==> config.mk <==
export PLATFORM = asap7
export DESIGN_NAME = alu_scheduler_flat
export DESIGN_NICKNAME = d
export VERILOG_FILES = /design/src/rtl/alu_scheduler_if.sv /design/src/rtl/alu_scheduler.sv /design/src/flat_wrapper.sv
export SDC_FILE = /design/constraint.sdc
export NUM_CORES = 1
export LEC_CHECK = 0
export ABC_AREA = 0
export BUFFER_PORTS_ARGS = -buffer_cell BUFx4_ASAP7_75t_R
export CAP_MARGIN = 20
export CORE_MARGIN = 1.5
export CORE_UTILIZATION = 40
export CORNER = TC
export CTS_CLUSTER_DIAMETER = 8
export DETAILED_ROUTE_END_ITERATION = 10
export HOLD_SLACK_MARGIN = 2.0
export PLACE_DENSITY = 0.68
export SYNTH_ARGS = -nofsm -noshare
export SYNTH_HDL_FRONTEND = slang
export SYNTH_SLANG_ARGS = --single-unit
==> constraint.sdc <==
# times in ps, capacitances in fF
create_clock -name clk -period 395 [get_ports clk]
set_input_delay 39.5 -clock clk [delete_from_list [all_inputs] [get_ports clk]]
set_output_delay 39.5 -clock clk [all_outputs]
set_load 5 [all_outputs]
==> src/rtl/alu_scheduler_if.sv <==
// Request, ALU and response signals of alu_scheduler grouped as one bundle.
// master = requesters, consumer and ALU side; slave = the scheduler.
interface alu_scheduler_if;
    logic        a_valid;
    logic        a_ready;
    logic [4:0]  a_instr;
    logic [31:0] a_op1;
    logic [31:0] a_op2;

    logic        b_valid;
    logic        b_ready;
    logic [4:0]  b_instr;
    logic [31:0] b_op1;
    logic [31:0] b_op2;

    logic [4:0]  alu_instruction;
    logic [31:0] alu_num1;
    logic [31:0] alu_num2;
    logic [31:0] alu_result;
    logic [3:0]  alu_flags;

    logic        rsp_valid;
    logic        rsp_ready;
    logic        rsp_id;
    logic [31:0] rsp_result;
    logic [3:0]  rsp_flags;
    logic        rsp_err;

    modport master (
        output a_valid, a_instr, a_op1, a_op2,
        input  a_ready,
        output b_valid, b_instr, b_op1, b_op2,
        input  b_ready,
        input  alu_instruction, alu_num1, alu_num2,
        output alu_result, alu_flags,
        input  rsp_valid, rsp_id, rsp_result, rsp_flags, rsp_err,
        output rsp_ready
    );

    modport slave (
        input  a_valid, a_instr, a_op1, a_op2,
        output a_ready,
        input  b_valid, b_instr, b_op1, b_op2,
        output b_ready,
        output alu_instruction, alu_num1, alu_num2,
        input  alu_result, alu_flags,
        output rsp_valid, rsp_id, rsp_result, rsp_flags, rsp_err,
        input  rsp_ready
    );
endinterface

==> src/rtl/alu_scheduler.sv <==
// Round-robin two-requester sequencer for the shared ALU; ALU_SCHED_PERF_CNT_EN adds perf counters.
// Latency: accept to rsp_valid = ALU_LATENCY+1 cycles (1 cycle for an illegal opcode).
// Backpressure: one op outstanding; no request is accepted until the response handshake completes.
module alu_scheduler #(
    parameter int ALU_LATENCY = 1,
    parameter int OPC_MAX     = 18
) (
    input  logic                 clk,
    input  logic                 rst_n,
    alu_scheduler_if.slave       bus
`ifdef ALU_SCHED_PERF_CNT_EN
    ,
    output logic [15:0]          perf_a_ops,
    output logic [15:0]          perf_b_ops,
    output logic [15:0]          perf_busy
`endif
);

    typedef enum logic [1:0] {IDLE, EXEC, RESP} state_t;

    localparam logic [5:0] OPC_LIMIT = 6'(OPC_MAX);
    localparam logic [2:0] LAT_LOAD  = 3'(ALU_LATENCY);

    state_t      state;
    logic        rr_ptr;
    logic [2:0]  cnt;

    logic        gnt_a;
    logic        gnt_b;
    logic [4:0]  sel_instr;
    logic [31:0] sel_op1;
    logic [31:0] sel_op2;
    logic        sel_legal;

    // Ready is forced low while reset is held so every output reads 0 in reset.
    always_comb begin
        gnt_a = 1'b0;
        gnt_b = 1'b0;
        if (rst_n && state == IDLE) begin
            if (bus.a_valid && bus.b_valid) begin
                gnt_a = ~rr_ptr;
                gnt_b = rr_ptr;
            end else begin
                gnt_a = bus.a_valid;
                gnt_b = bus.b_valid;
            end
        end
    end

    assign bus.a_ready = gnt_a;
    assign bus.b_ready = gnt_b;

    assign sel_instr = gnt_b ? bus.b_instr : bus.a_instr;
    assign sel_op1   = gnt_b ? bus.b_op1   : bus.a_op1;
    assign sel_op2   = gnt_b ? bus.b_op2   : bus.a_op2;
    assign sel_legal = (sel_instr != 5'd0) && ({1'b0, sel_instr} <= OPC_LIMIT);

    always_ff @(posedge clk or negedge rst_n) begin
        if (!rst_n) begin
            state               <= IDLE;
            rr_ptr              <= 1'b0;
            cnt                 <= 3'd0;
            bus.alu_instruction <= 5'd0;
            bus.alu_num1        <= 32'd0;
            bus.alu_num2        <= 32'd0;
            bus.rsp_valid       <= 1'b0;
            bus.rsp_id          <= 1'b0;
            bus.rsp_result      <= 32'd0;
            bus.rsp_flags       <= 4'd0;
            bus.rsp_err         <= 1'b0;
        end else begin
            case (state)
                IDLE: begin
                    if (gnt_a || gnt_b) begin
                        bus.rsp_id <= gnt_b;
                        if (sel_legal) begin
                            bus.alu_instruction <= sel_instr;
                            bus.alu_num1        <= sel_op1;
                            bus.alu_num2        <= sel_op2;
                            cnt                 <= LAT_LOAD;
                            state               <= EXEC;
                        end else begin
                            // Illegal opcodes never reach the ALU.
                            bus.rsp_err    <= 1'b1;
                            bus.rsp_result <= 32'd0;
                            bus.rsp_flags  <= 4'd0;
                            bus.rsp_valid  <= 1'b1;
                            state          <= RESP;
                        end
                    end
                end
                EXEC: begin
                    if (cnt != 3'd0) begin
                        cnt <= cnt - 3'd1;
                    end else begin
                        bus.rsp_result      <= bus.alu_result;
                        bus.rsp_flags       <= bus.alu_flags;
                        bus.rsp_err         <= 1'b0;
                        bus.rsp_valid       <= 1'b1;
                        bus.alu_instruction <= 5'd0;
                        state               <= RESP;
                    end
                end
                RESP: begin
                    if (bus.rsp_ready) begin
                        bus.rsp_valid <= 1'b0;
                        rr_ptr        <= ~bus.rsp_id;
                        state         <= IDLE;
                    end
                end
                default: state <= IDLE;
            endcase
        end
    end

`ifdef ALU_SCHED_PERF_CNT_EN
    always_ff @(posedge clk or negedge rst_n) begin
        if (!rst_n) begin
            perf_a_ops <= 16'd0;
            perf_b_ops <= 16'd0;
            perf_busy  <= 16'd0;
        end else begin
            if (state != IDLE && perf_busy != 16'hFFFF) begin
                perf_busy <= perf_busy + 16'd1;
            end
            if (state == RESP && bus.rsp_ready) begin
                if (bus.rsp_id) begin
                    if (perf_b_ops != 16'hFFFF) perf_b_ops <= perf_b_ops + 16'd1;
                end else begin
                    if (perf_a_ops != 16'hFFFF) perf_a_ops <= perf_a_ops + 16'd1;
                end
            end
        end
    end
`endif

endmodule

==> src/flat_wrapper.sv <==
// flat-port wrapper written by rule: the top's interface ports become plain ports
module alu_scheduler_flat 
#(
    parameter int ALU_LATENCY = 1,
    parameter int OPC_MAX     = 18
)
  (clk, rst_n, bus_a_valid, bus_a_instr, bus_a_op1, bus_a_op2, bus_a_ready, bus_b_valid, bus_b_instr, bus_b_op1, bus_b_op2, bus_b_ready, bus_alu_instruction, bus_alu_num1, bus_alu_num2, bus_alu_result, bus_alu_flags, bus_rsp_valid, bus_rsp_id, bus_rsp_result, bus_rsp_flags, bus_rsp_err, bus_rsp_ready);
  alu_scheduler_if bus_i ();
  input  logic clk;
  input  logic rst_n;
  input wire logic [$bits(bus_i.a_valid)-1:0] bus_a_valid;
  input wire logic [$bits(bus_i.a_instr)-1:0] bus_a_instr;
  input wire logic [$bits(bus_i.a_op1)-1:0] bus_a_op1;
  input wire logic [$bits(bus_i.a_op2)-1:0] bus_a_op2;
  output wire logic [$bits(bus_i.a_ready)-1:0] bus_a_ready;
  input wire logic [$bits(bus_i.b_valid)-1:0] bus_b_valid;
  input wire logic [$bits(bus_i.b_instr)-1:0] bus_b_instr;
  input wire logic [$bits(bus_i.b_op1)-1:0] bus_b_op1;
  input wire logic [$bits(bus_i.b_op2)-1:0] bus_b_op2;
  output wire logic [$bits(bus_i.b_ready)-1:0] bus_b_ready;
  output wire logic [$bits(bus_i.alu_instruction)-1:0] bus_alu_instruction;
  output wire logic [$bits(bus_i.alu_num1)-1:0] bus_alu_num1;
  output wire logic [$bits(bus_i.alu_num2)-1:0] bus_alu_num2;
  input wire logic [$bits(bus_i.alu_result)-1:0] bus_alu_result;
  input wire logic [$bits(bus_i.alu_flags)-1:0] bus_alu_flags;
  output wire logic [$bits(bus_i.rsp_valid)-1:0] bus_rsp_valid;
  output wire logic [$bits(bus_i.rsp_id)-1:0] bus_rsp_id;
  output wire logic [$bits(bus_i.rsp_result)-1:0] bus_rsp_result;
  output wire logic [$bits(bus_i.rsp_flags)-1:0] bus_rsp_flags;
  output wire logic [$bits(bus_i.rsp_err)-1:0] bus_rsp_err;
  input wire logic [$bits(bus_i.rsp_ready)-1:0] bus_rsp_ready;
  assign bus_i.a_valid = bus_a_valid;
  assign bus_i.a_instr = bus_a_instr;
  assign bus_i.a_op1 = bus_a_op1;
  assign bus_i.a_op2 = bus_a_op2;
  assign bus_a_ready = bus_i.a_ready;
  assign bus_i.b_valid = bus_b_valid;
  assign bus_i.b_instr = bus_b_instr;
  assign bus_i.b_op1 = bus_b_op1;
  assign bus_i.b_op2 = bus_b_op2;
  assign bus_b_ready = bus_i.b_ready;
  assign bus_alu_instruction = bus_i.alu_instruction;
  assign bus_alu_num1 = bus_i.alu_num1;
  assign bus_alu_num2 = bus_i.alu_num2;
  assign bus_i.alu_result = bus_alu_result;
  assign bus_i.alu_flags = bus_alu_flags;
  assign bus_rsp_valid = bus_i.rsp_valid;
  assign bus_rsp_id = bus_i.rsp_id;
  assign bus_rsp_result = bus_i.rsp_result;
  assign bus_rsp_flags = bus_i.rsp_flags;
  assign bus_rsp_err = bus_i.rsp_err;
  assign bus_i.rsp_ready = bus_rsp_ready;
  alu_scheduler #(.ALU_LATENCY(ALU_LATENCY), .OPC_MAX(OPC_MAX)) u_core (.clk(clk), .rst_n(rst_n), .bus(bus_i));
endmodule
==> results of run 1 <==
## synthesized netlist by cell type, drive strengths merged
cell	count
AND3	3
AO22	1
INV	117
NAND3	3
AO31	1
NAND2	134
BUF	50
DFFASRHQN	114
OR3	5
AND5	1
AOI22	1
OA211	3
AND4	64
OA21	7
OR5	2
AO21	7
AO32	41
TIEHI	1
OR2	1
AND2	12
AOI21	67
OAI21	4
AO211	1
OR4	1
## registers in the layout (all words and copies together), names as in the netlist
register,flops
u_core.bus.alu_num1,32
u_core.bus.alu_num2,32
u_core.bus.rsp_result,32
u_core.bus.alu_instruction,5
u_core.bus.rsp_flags,4
u_core.cnt,3
u_core.state,2
u_core.bus.rsp_err,1
u_core.bus.rsp_id,1
u_core.bus.rsp_valid,1
u_core.rr_ptr,1
## worst max-delay path: cells and delay by family (launching register included)
family | cells | cell delay (ps)
and+or+nand+nor | 2 | 62
DFF | 1 | 60
buffers and inverters | 4 | 109
## through the flow
step | setup slack [ps] | area, um^2 | util (%) | hold WS, ps | cells
2_1_floorplan | 87.3 | 95.3 | - | 18.3 | 754
4_1_cts | 3.96 | 134 | 59.9 | 2.21 | 1194
3_5_place_dp | 50.7 | 125 | 56.1 | 56.5 | 1119
6_report | 23.3 | 137 | 61.2 | 5.62 | 1232
3_3_place_gp | 50.1 | 125 | 56.1 | 56.7 | 1119
5_1_grt | 8.86 | 137 | 61.2 | 2.13 | 1232
## layer usage
metal | track usage [%] | share of wire (%)
M7 | 0 | 0
M6 | 0 | 0
M5 | 5.43 | 9.4
M4 | 4.49 | 12
M3 | 17.3 | 46
M2 | 19.3 | 33
## final cells by class
cell class / instances / area [um^2] / area share (%)
well taps: 110 / 3.21 / 2.35
clock buffers: 27 / 4.99 / 3.65
multi-input cells: 359 / 36.9 / 27.0
flip-flops and latches: 114 / 43.2 / 31.7
inverters: 117 / 5.22 / 3.82
clock inverters: 5 / 0.408 / 0.299
repair buffers: 386 / 37.6 / 27.6
tie cells: 114 / 4.99 / 3.65
## cell families after synthesis
kind of cell,Yosys count
AOI/OAI and AO/OA,133
buffers and inverters,167
DFF,114
other,1
and+or+nand+nor,226
## power by group through the flow
stage / clock network, mW / logic, mW / registers, mW
after global placement: 0 / 1.06 / 0.664
after global routing: 0.423 / 1.13 / 0.662
after floorplan: 0 / 0.726 / 0.648
final: 0.406 / 1.09 / 0.653
after detailed placement: 0 / 1.06 / 0.666
after CTS: 0.409 / 1.08 / 0.654
## final timing paths
kind	startpoint	endpoint	slack, ps
max in group asynchronous	rst_n	u_core.bus.alu_num1[13]	316
max reg2reg	u_core.rr_ptr	u_core.bus.alu_instruction[4]	56
max	u_core.rr_ptr	bus_b_ready	23
min	rst_n	u_core.bus.rsp_result[1]	6
min in group clk	bus_a_op1[1]	u_core.bus.alu_num1[1]	6
min reg2reg	u_core.cnt[2]	u_core.cnt[2]	55
## repair_timing
| action | CTS | global route |
|---|---|---|
| setup endpoints to repair | 1 | 1 |
| gates resized for setup | 3 | 3 |
| setup buffers | 3 | 5 |
| pin swaps | 0 | 0 |
| hold buffers | 40 | 33 |
| hold endpoints to repair | 39 | 33 |
==> results.yml, run 1 <==
outcome:
  status: "complete, no violations"
synth:
  netlist_area_um2: 90.3
  syn_area_per_cell_um2: 0.141
  synth-simple-area-share_pct: 23.7
  synth_top_area_share_pct: 47.8
  netlist_top_cells_area: "DFFASRHQNx1, NAND2x1, AOI21x1, AND4x1, INVx1"
  synthAdderAreaFrac_pct: 0
  seq_area_frac_synth_pct: 47.8
  netlist_instances: 641
  ys_seq_elements: 114
  synth_comb_area_leader: "simple AND/OR/NAND/NOR gates"
  yosysUniqueCellTypes: 32
  synth_compound_area_share_pct: 17.1
  yosysWarnings: 1
  synthXorXnorAreaFrac_pct: 0
  yosysTopAreaCell: "DFFASRHQNx1"
pwr:
  power_mw: 2.14
  p_leak_nw: 107
  p_switching_mw: 0.863
  vdd_drop_max_uv: 4220
  swShare_pct: 40.3
  comb_power_share_pct: 50.6
  clockPowerShare_pct: 18.9
  seqPwrFrac_pct: 30.4
  p_int_mw: 1.28
  power_density_nw_per_um2: 15700
timing:
  setup_tns_ps: 0
  min_period_over_period_pct: 94.1
  drv_slew: 0
  setup_viol: 0
  hold_viol: 0
  clock.fmax_mhz: 2690
  slew_headroom_pct: 38.3
  fin_crit_ps: 372
  rsz0062_at_grt: "false"
  tightest_slew_ps: 197
  finClkSkew_ps: 7.58
drt:
  viasPerCell: 6.32
  vias: 7784
  dr.pass1.iters: 4
  drt_iter0_drc: 133
  drtAntennaViolNets: 0
  drc_errors: 0
  wire_per_inst_um: 2.11
  m4_length_um: 307
  drt-m2-wl_um: 850
  routed_wl_mm: 2.60
  wl_m3_mm: 1.20
floorplanning:
  core_area_um2: 223
  dieArea_um2: 325
  die_w_um: 18.0
  rows: 55
  start_util_pct: 40.5
  ios: 289
  dieHeight_um: 18.0
worst_hold_path:
  hp-class: "input port to async pin"
run:
  maxCapViolCount: 0
worst_setup_path:
  path_class: "flip-flop to primary output"
  cpMostUsedCell: "BUFx6f"
  endpoint_kind: "primary output"
  crit_chain: "AND2x2 > OR3x1 > BUFx6f > INVx8 > BUFx6f > BUFx4f"
  crit_slowest_cell: "DFFASRHQNx1"
  cp_slowest_stage_delay_ps: 60
  worstPathMaxFanout: 20
  cp.arrival_ps: 332
  critPathRequiredTime_ps: 356
  r2r_cells: 7
  worst_setup_path_start_kind: "flip-flop"
global_route:
  grtUsageTotal_pct: 9.37
  grt_max_degree: 115
  grt_pass1_vias: 7246
  overflow: 0
  grt_pass1_wl_mm: 3.87
placed_design:
  dp_hpwl_mm: 1.93
  gp_congestion: 0.557
  port_buffers: 288
clocking:
  clockBufferDepth: 2
  insertion_delay_ps: 84
  clk_root_buffer_cell: "BUFx4"
  cts_sinks: 114
  path_clk_slew_ps: 14
  cts_made_buffers: 17
  htreeDepth: 4
  cts_tree: "built"
cells_and_area:
  area_growth_pct: 51.1
  antenna_cells: 0
  nets: 1288
  layout_common_cells: "BUFx4, NAND2x1, INVx1"
  layout_commonest_cell: "BUFx4"
  drive_gt1_share_pct: 39.9
  nFillCells: 1242
Note: power is estimated with default switching activity, not from simulation.
==> inputs of run 2 (changes only) <==
- BUFFER_PORTS_ARGS: -buffer_cell BUFx4_ASAP7_75t_R -> -buffer_cell BUFx2_ASAP7_75t_R
- CORE_MARGIN: 1.5 -> 1
==> run 2 against run 1 <==
  * Clock power decreased by 2%
  * Setup slack better by 2.3 ps
  * Final cell count is 5.6% higher
  * Critical path depth is 2 lower
  * Die area fell by 11%
  * Power is 4.9% lower
  * Final area decreased by 2.9%
  * Clock skew decreased by 2.8 ps
  * Flip-flop and latch count is the same
  * Sequential power about the same
  * Fmax increased by 0.61%
  * Critical path type unchanged
  * Highest routed layer unchanged
==> results.yml, run 2 (same netlist as run 1, synthesis figures left out) <==
pwr:
  power_density_nw_per_um2: 15400
  vdd_drop_max_uv: 4130
  power_mw: 2.04
  p_leak_nw: 95.3
global_route:
  grtUsageTotal_pct: 10.2
  grt_max_degree: 66
  overflow: 0
  grt_pass1_vias: 7292
  grt_pass1_wl_mm: 3.72
placed_design:
  gp_congestion: 0.562
  dp_hpwl_mm: 1.74
  port_buffers: 288
timing:
  slew_headroom_pct: 31.9
  setup_viol: 0
  rsz0062_at_grt: "false"
  fin_crit_ps: 369
  clock.fmax_mhz: 2710
  hold_viol: 0
  setup_tns_ps: 0
  drv_slew: 0
  tightest_slew_ps: 218
  finClkSkew_ps: 4.75
  min_period_over_period_pct: 93.5
drt:
  drc_errors: 0
  routed_wl_mm: 2.47
  drt_iter0_drc: 183
  viasPerCell: 6.26
  wire_per_inst_um: 1.90
  dr.pass1.iters: 4
  drtAntennaViolNets: 0
  vias: 8140
worst_setup_path:
  path_class: "flip-flop to primary output"
  timing.rr.end: "u_core.bus.alu_num2[16]"
  cp-endpoint: "bus_b_ready"
  r2r_cells: 7
  crit_start: "u_core.rr_ptr"
  endpoint_kind: "primary output"
  worstPathMaxFanout: 26
  cp.arrival_ps: 330
  critPathRequiredTime_ps: 356
  r2r_slack_ps: 34
  r2r-start: "u_core.rr_ptr"
  worst_setup_path_start_kind: "flip-flop"
clocking:
  cts_sinks: 114
  insertion_delay_ps: 82
  clk_root_buffer_cell: "BUFx4"
  path_clk_slew_ps: 15
  clockBufferDepth: 2
  htreeDepth: 4
  cts_made_buffers: 17
  cts_tree: "built"
floorplanning:
  dieHeight_um: 17.0
  ios: 289
  rows: 55
  die_w_um: 17.0
  start_util_pct: 40.7
  dieArea_um2: 290
  core_area_um2: 222
run:
  maxCapViolCount: 0
cells_and_area:
  layout_commonest_cell: "BUFx2"
  nets: 1357
  nFillCells: 1203
  ff_latch_area_um2: 43.2
  multi_input_area_um2: 36.9
  antenna_cells: 0
  area_growth_pct: 46.7
  layout_common_cells: "BUFx2, NAND2x1, INVx1"
  top_regs: "u_core.bus.alu_num1 (32), u_core.bus.alu_num2 (32), u_core.bus.rsp_result (32)"
  drive_gt1_share_pct: 43.4
worst_hold_path:
  hp-class: "input port to flip-flop"
outcome:
  status: "complete, no violations"
[run 2: cell count changes in the layout (fill, tap and decap cells not counted), sizes merged]
cell / change
INV: +1
BUF: +68
[run 2: worst min path at each step]
| stage | to | cells past startpoint | slack, ps | from |
|---|---|---|---|---|
| 5_1_grt | u_core.bus.alu_num1[1] | 4 | 2 | bus_b_op1[1] |
| 3_5_place_dp | u_core.cnt[2] | 1 | 55 | u_core.cnt[2] |
| 6_report | u_core.bus.alu_num1[16] | 4 | 6 | bus_a_op1[16] |
| 2_1_floorplan | u_core.bus.alu_instruction[0] | 0 | 18 | rst_n |
| 3_3_place_gp | u_core.cnt[2] | 1 | 55 | u_core.cnt[2] |
| 4_1_cts | u_core.bus.alu_num1[15] | 4 | 2 | bus_b_op1[15] |
[run 2: power breakdown]
part	leakage, nW	switching [mW]	internal, mW
Sequential	20.3	0.0976	0.557
Combinational	67.4	0.622	0.362
Clock	7.52	0.148	0.251
Total	95.3	0.868	1.17
[run 2: cell type report]
class | count | area share, %
sequential | 114 | 32.6
multi-input combinational | 359 | 27.8
timing repair buffer | 455 | 25.5
inverter | 117 | 3.89
tie | 114 | 3.76
clock buffer | 26 | 3.61
tap | 110 | 2.42
clock inverter | 6 | 0.352
[run 2: what timing repair did]
action	4_1_cts	5_1_grt
setup endpoints to repair	1	0
hold endpoints to repair	45	41
resized for setup	1	0
setup buffers	2	0
hold buffers	82	64
[run 2: worst max-delay path, stage by stage, from the launching register on]
cell and delay, ps:
DFFASRHQNx1 72, AND2x2 32, OR3x1 50, INVx4 44, BUFx2 43
[run 2: through the flow]
step           cell area [um^2]  setup WS, ps  instances  hold WS, ps  utilization (%)
6_report                    133          25.5       1301         5.87             59.7
5_1_grt                     133          9.94       1301         1.75             59.7
4_1_cts                     128          23.4       1237         2.14             57.6
3_5_place_dp                117          53.2       1122         54.8             52.5
3_3_place_gp                117          58.4       1122         54.5             52.5
2_1_floorplan              95.3          87.3        754         18.3                -
[run 2: metal layers]
| layer | up-vias | part of all wire, % | wire length [um] | global-route usage, % |
|---|---|---|---|---|
| M7 | - | 0 | 0 | 0 |
| M6 | 0 | 0 | 0 | 0 |
| M5 | 0 | 7.5 | 184 | 5.09 |
| M4 | 193 | 13 | 310 | 4.23 |
| M3 | 646 | 47 | 1170 | 19.0 |
| M2 | 4203 | 33 | 807 | 22.1 |
| M1 | 3098 | - | - | - |
==> inputs of run 3 (changes only) <==
- clock period: 395 -> 480 ps (I/O delays scaled with it)
==> run 3 against run 2 <==
  * Sequential share of layout area rose by 1.9 points
  * Count of clock-buffer cells in the layout rose by 1
  * Final cell count fell by 7.5%
  * Critical path type unchanged
  * Critical endpoint unchanged
  * Largest power group unchanged
==> results.yml, run 3 (same netlist as run 1, synthesis figures left out) <==
cells_and_area:
  final_area_um2: 125
  layout_commonest_cell: "BUFx2"
  drive_gt1_share_pct: 38.3
  layout_common_cells: "BUFx2, NAND2x1, INVx1"
  final_cells: 1203
  area_growth_pct: 38.7
  top_regs: "u_core.bus.alu_num1 (32), u_core.bus.alu_num2 (32), u_core.bus.rsp_result (32)"
  nFillCells: 1266
  nets: 1259
  antenna_cells: 0
placed_design:
  placed_cell_area_um2: 116
  dp_hpwl_mm: 1.72
  gp_congestion: 0.553
  port_buffers: 288
  place_inst: 1114
clocking:
  cts_sinks: 114
  clockBufferDepth: 2
  insertion_delay_ps: 82
  cts_tree: "built"
  cts_setup_buffers: 0
  path_clk_slew_ps: 14
  cts_resized: 0
  htreeDepth: 4
  cts_hold_buf: 39
  cts_made_buffers: 17
  clk_root_buffer_cell: "BUFx4"
outcome:
  status: "complete, no violations"
floorplanning:
  core_area_um2: 222
  start_util_pct: 40.7
  rows: 55
  dieArea_um2: 290
  die_w_um: 17.0
  ios: 289
  dieHeight_um: 17.0
global_route:
  use_m4_pct: 4.40
  grt_pass1_wl_mm: 3.63
  grtUsageTotal_pct: 9.85
  grt-busiest-layer: "M2"
  grt_max_degree: 71
  m3_usage_pct: 18.7
  gr-usage-m2_pct: 21.4
  grt_pass1_vias: 7323
  overflow: 0
timing:
  fin_crit_ps: 421
  tightest_slew_ps: 303
  clock.fmax_mhz: 2380
  setup_tns_ps: 0
  finClkSkew_ps: 5.22
  rsz0062_at_grt: "false"
  slew_headroom_pct: 5.45
  whs_ps: 5.90
  setup_viol: 0
  drv_slew: 0
  hold_viol: 0
  min_period_over_period_pct: 87.6
drt:
  drt_iter0_drc: 145
  drtAntennaViolNets: 0
  dr.pass1.iters: 4
  viasPerCell: 6.26
  vias: 7536
  drc_errors: 0
  wire_per_inst_um: 1.97
  routed_wl_mm: 2.38
worst_setup_path:
  cp.arrival_ps: 373
  worst_setup_path_start_kind: "flip-flop"
  endpoint_kind: "primary output"
  worstPathMaxFanout: 30
  critPathRequiredTime_ps: 432
  path_class: "flip-flop to primary output"
worst_hold_path:
  hp-class: "input port to flip-flop"
pwr:
  power_mw: 1.66
  p_leak_nw: 86.9
  vdd_drop_max_uv: 3390
  power_density_nw_per_um2: 13200
run:
  maxCapViolCount: 0
[run 3: cell count changes in the layout (fill, tap and decap cells not counted)]
cell | before | now
BUFx6f | 6 | 5
INVx5 | 0 | 1
INVx4 | 3 | 2
BUFx2 | 436 | 347
INVx3 | 4 | 3
BUFx3 | 16 | 8
BUFx8 | 1 | 2
[run 3: final timing paths]
kind	from	to	slack [ps]	depth (start not counted)
max reg2reg	u_core.state[1]	u_core.bus.rsp_result[25]	85	5
min in group asynchronous	rst_n	u_core.bus.rsp_result[21]	6	3
max in group asynchronous	rst_n	u_core.bus.alu_num2[26]	377	3
min reg2reg	u_core.cnt[2]	u_core.cnt[2]	56	1
max	u_core.state[1]	bus_b_ready	59	5
min	bus_alu_flags[0]	u_core.bus.rsp_flags[0]	6	3
[run 3: per-stage QoR]
stage	worst slack, ps	utilization [%]
finish	59.5	56.4
global route	42.0	56.4
CTS	54.1	55.8
detailed placement	94.4	52.1
global placement	95.3	52.1
floorplan	172	-
[run 3: power breakdown]
part / switching (mW) / internal (mW)
sequential: 0.0826 / 0.459
combinational: 0.503 / 0.281
clock: 0.118 / 0.213
total: 0.704 / 0.953
[run 3: area by class of cell]
type | count | area (um^2) | share of cell area [%]
Inverter | 117 | 5.15 | 4.11
Multi-Input combinational cell | 359 | 36.9 | 29.4
Clock inverter | 5 | 0.423 | 0.337
Clock buffer | 27 | 4.96 | 3.96
Tie cell | 114 | 4.99 | 3.98
Sequential cell | 114 | 43.2 | 34.5
Tap cell | 110 | 3.21 | 2.56
Timing Repair Buffer | 357 | 26.5 | 21.2
[run 3: critical path: stages (launching register included)]
cell and delay (ps):
DFFASRHQNx1 88, NAND3x1 19, OR3x1 48, INVx3 54
BUFx6f 43, BUFx2 32
[run 3: layer usage]
| metal | routed length [um] | vias to the layer above | share of wire [%] |
|---|---|---|---|
| M1 | - | 2902 | - |
| M2 | 815 | 3894 | 34 |
| M3 | 1090 | 562 | 46 |
| M4 | 287 | 178 | 12 |
| M5 | 178 | 0 | 7.5 |
| M6 | 0 | 0 | 0 |
| M7 | 0 | - | 0 |
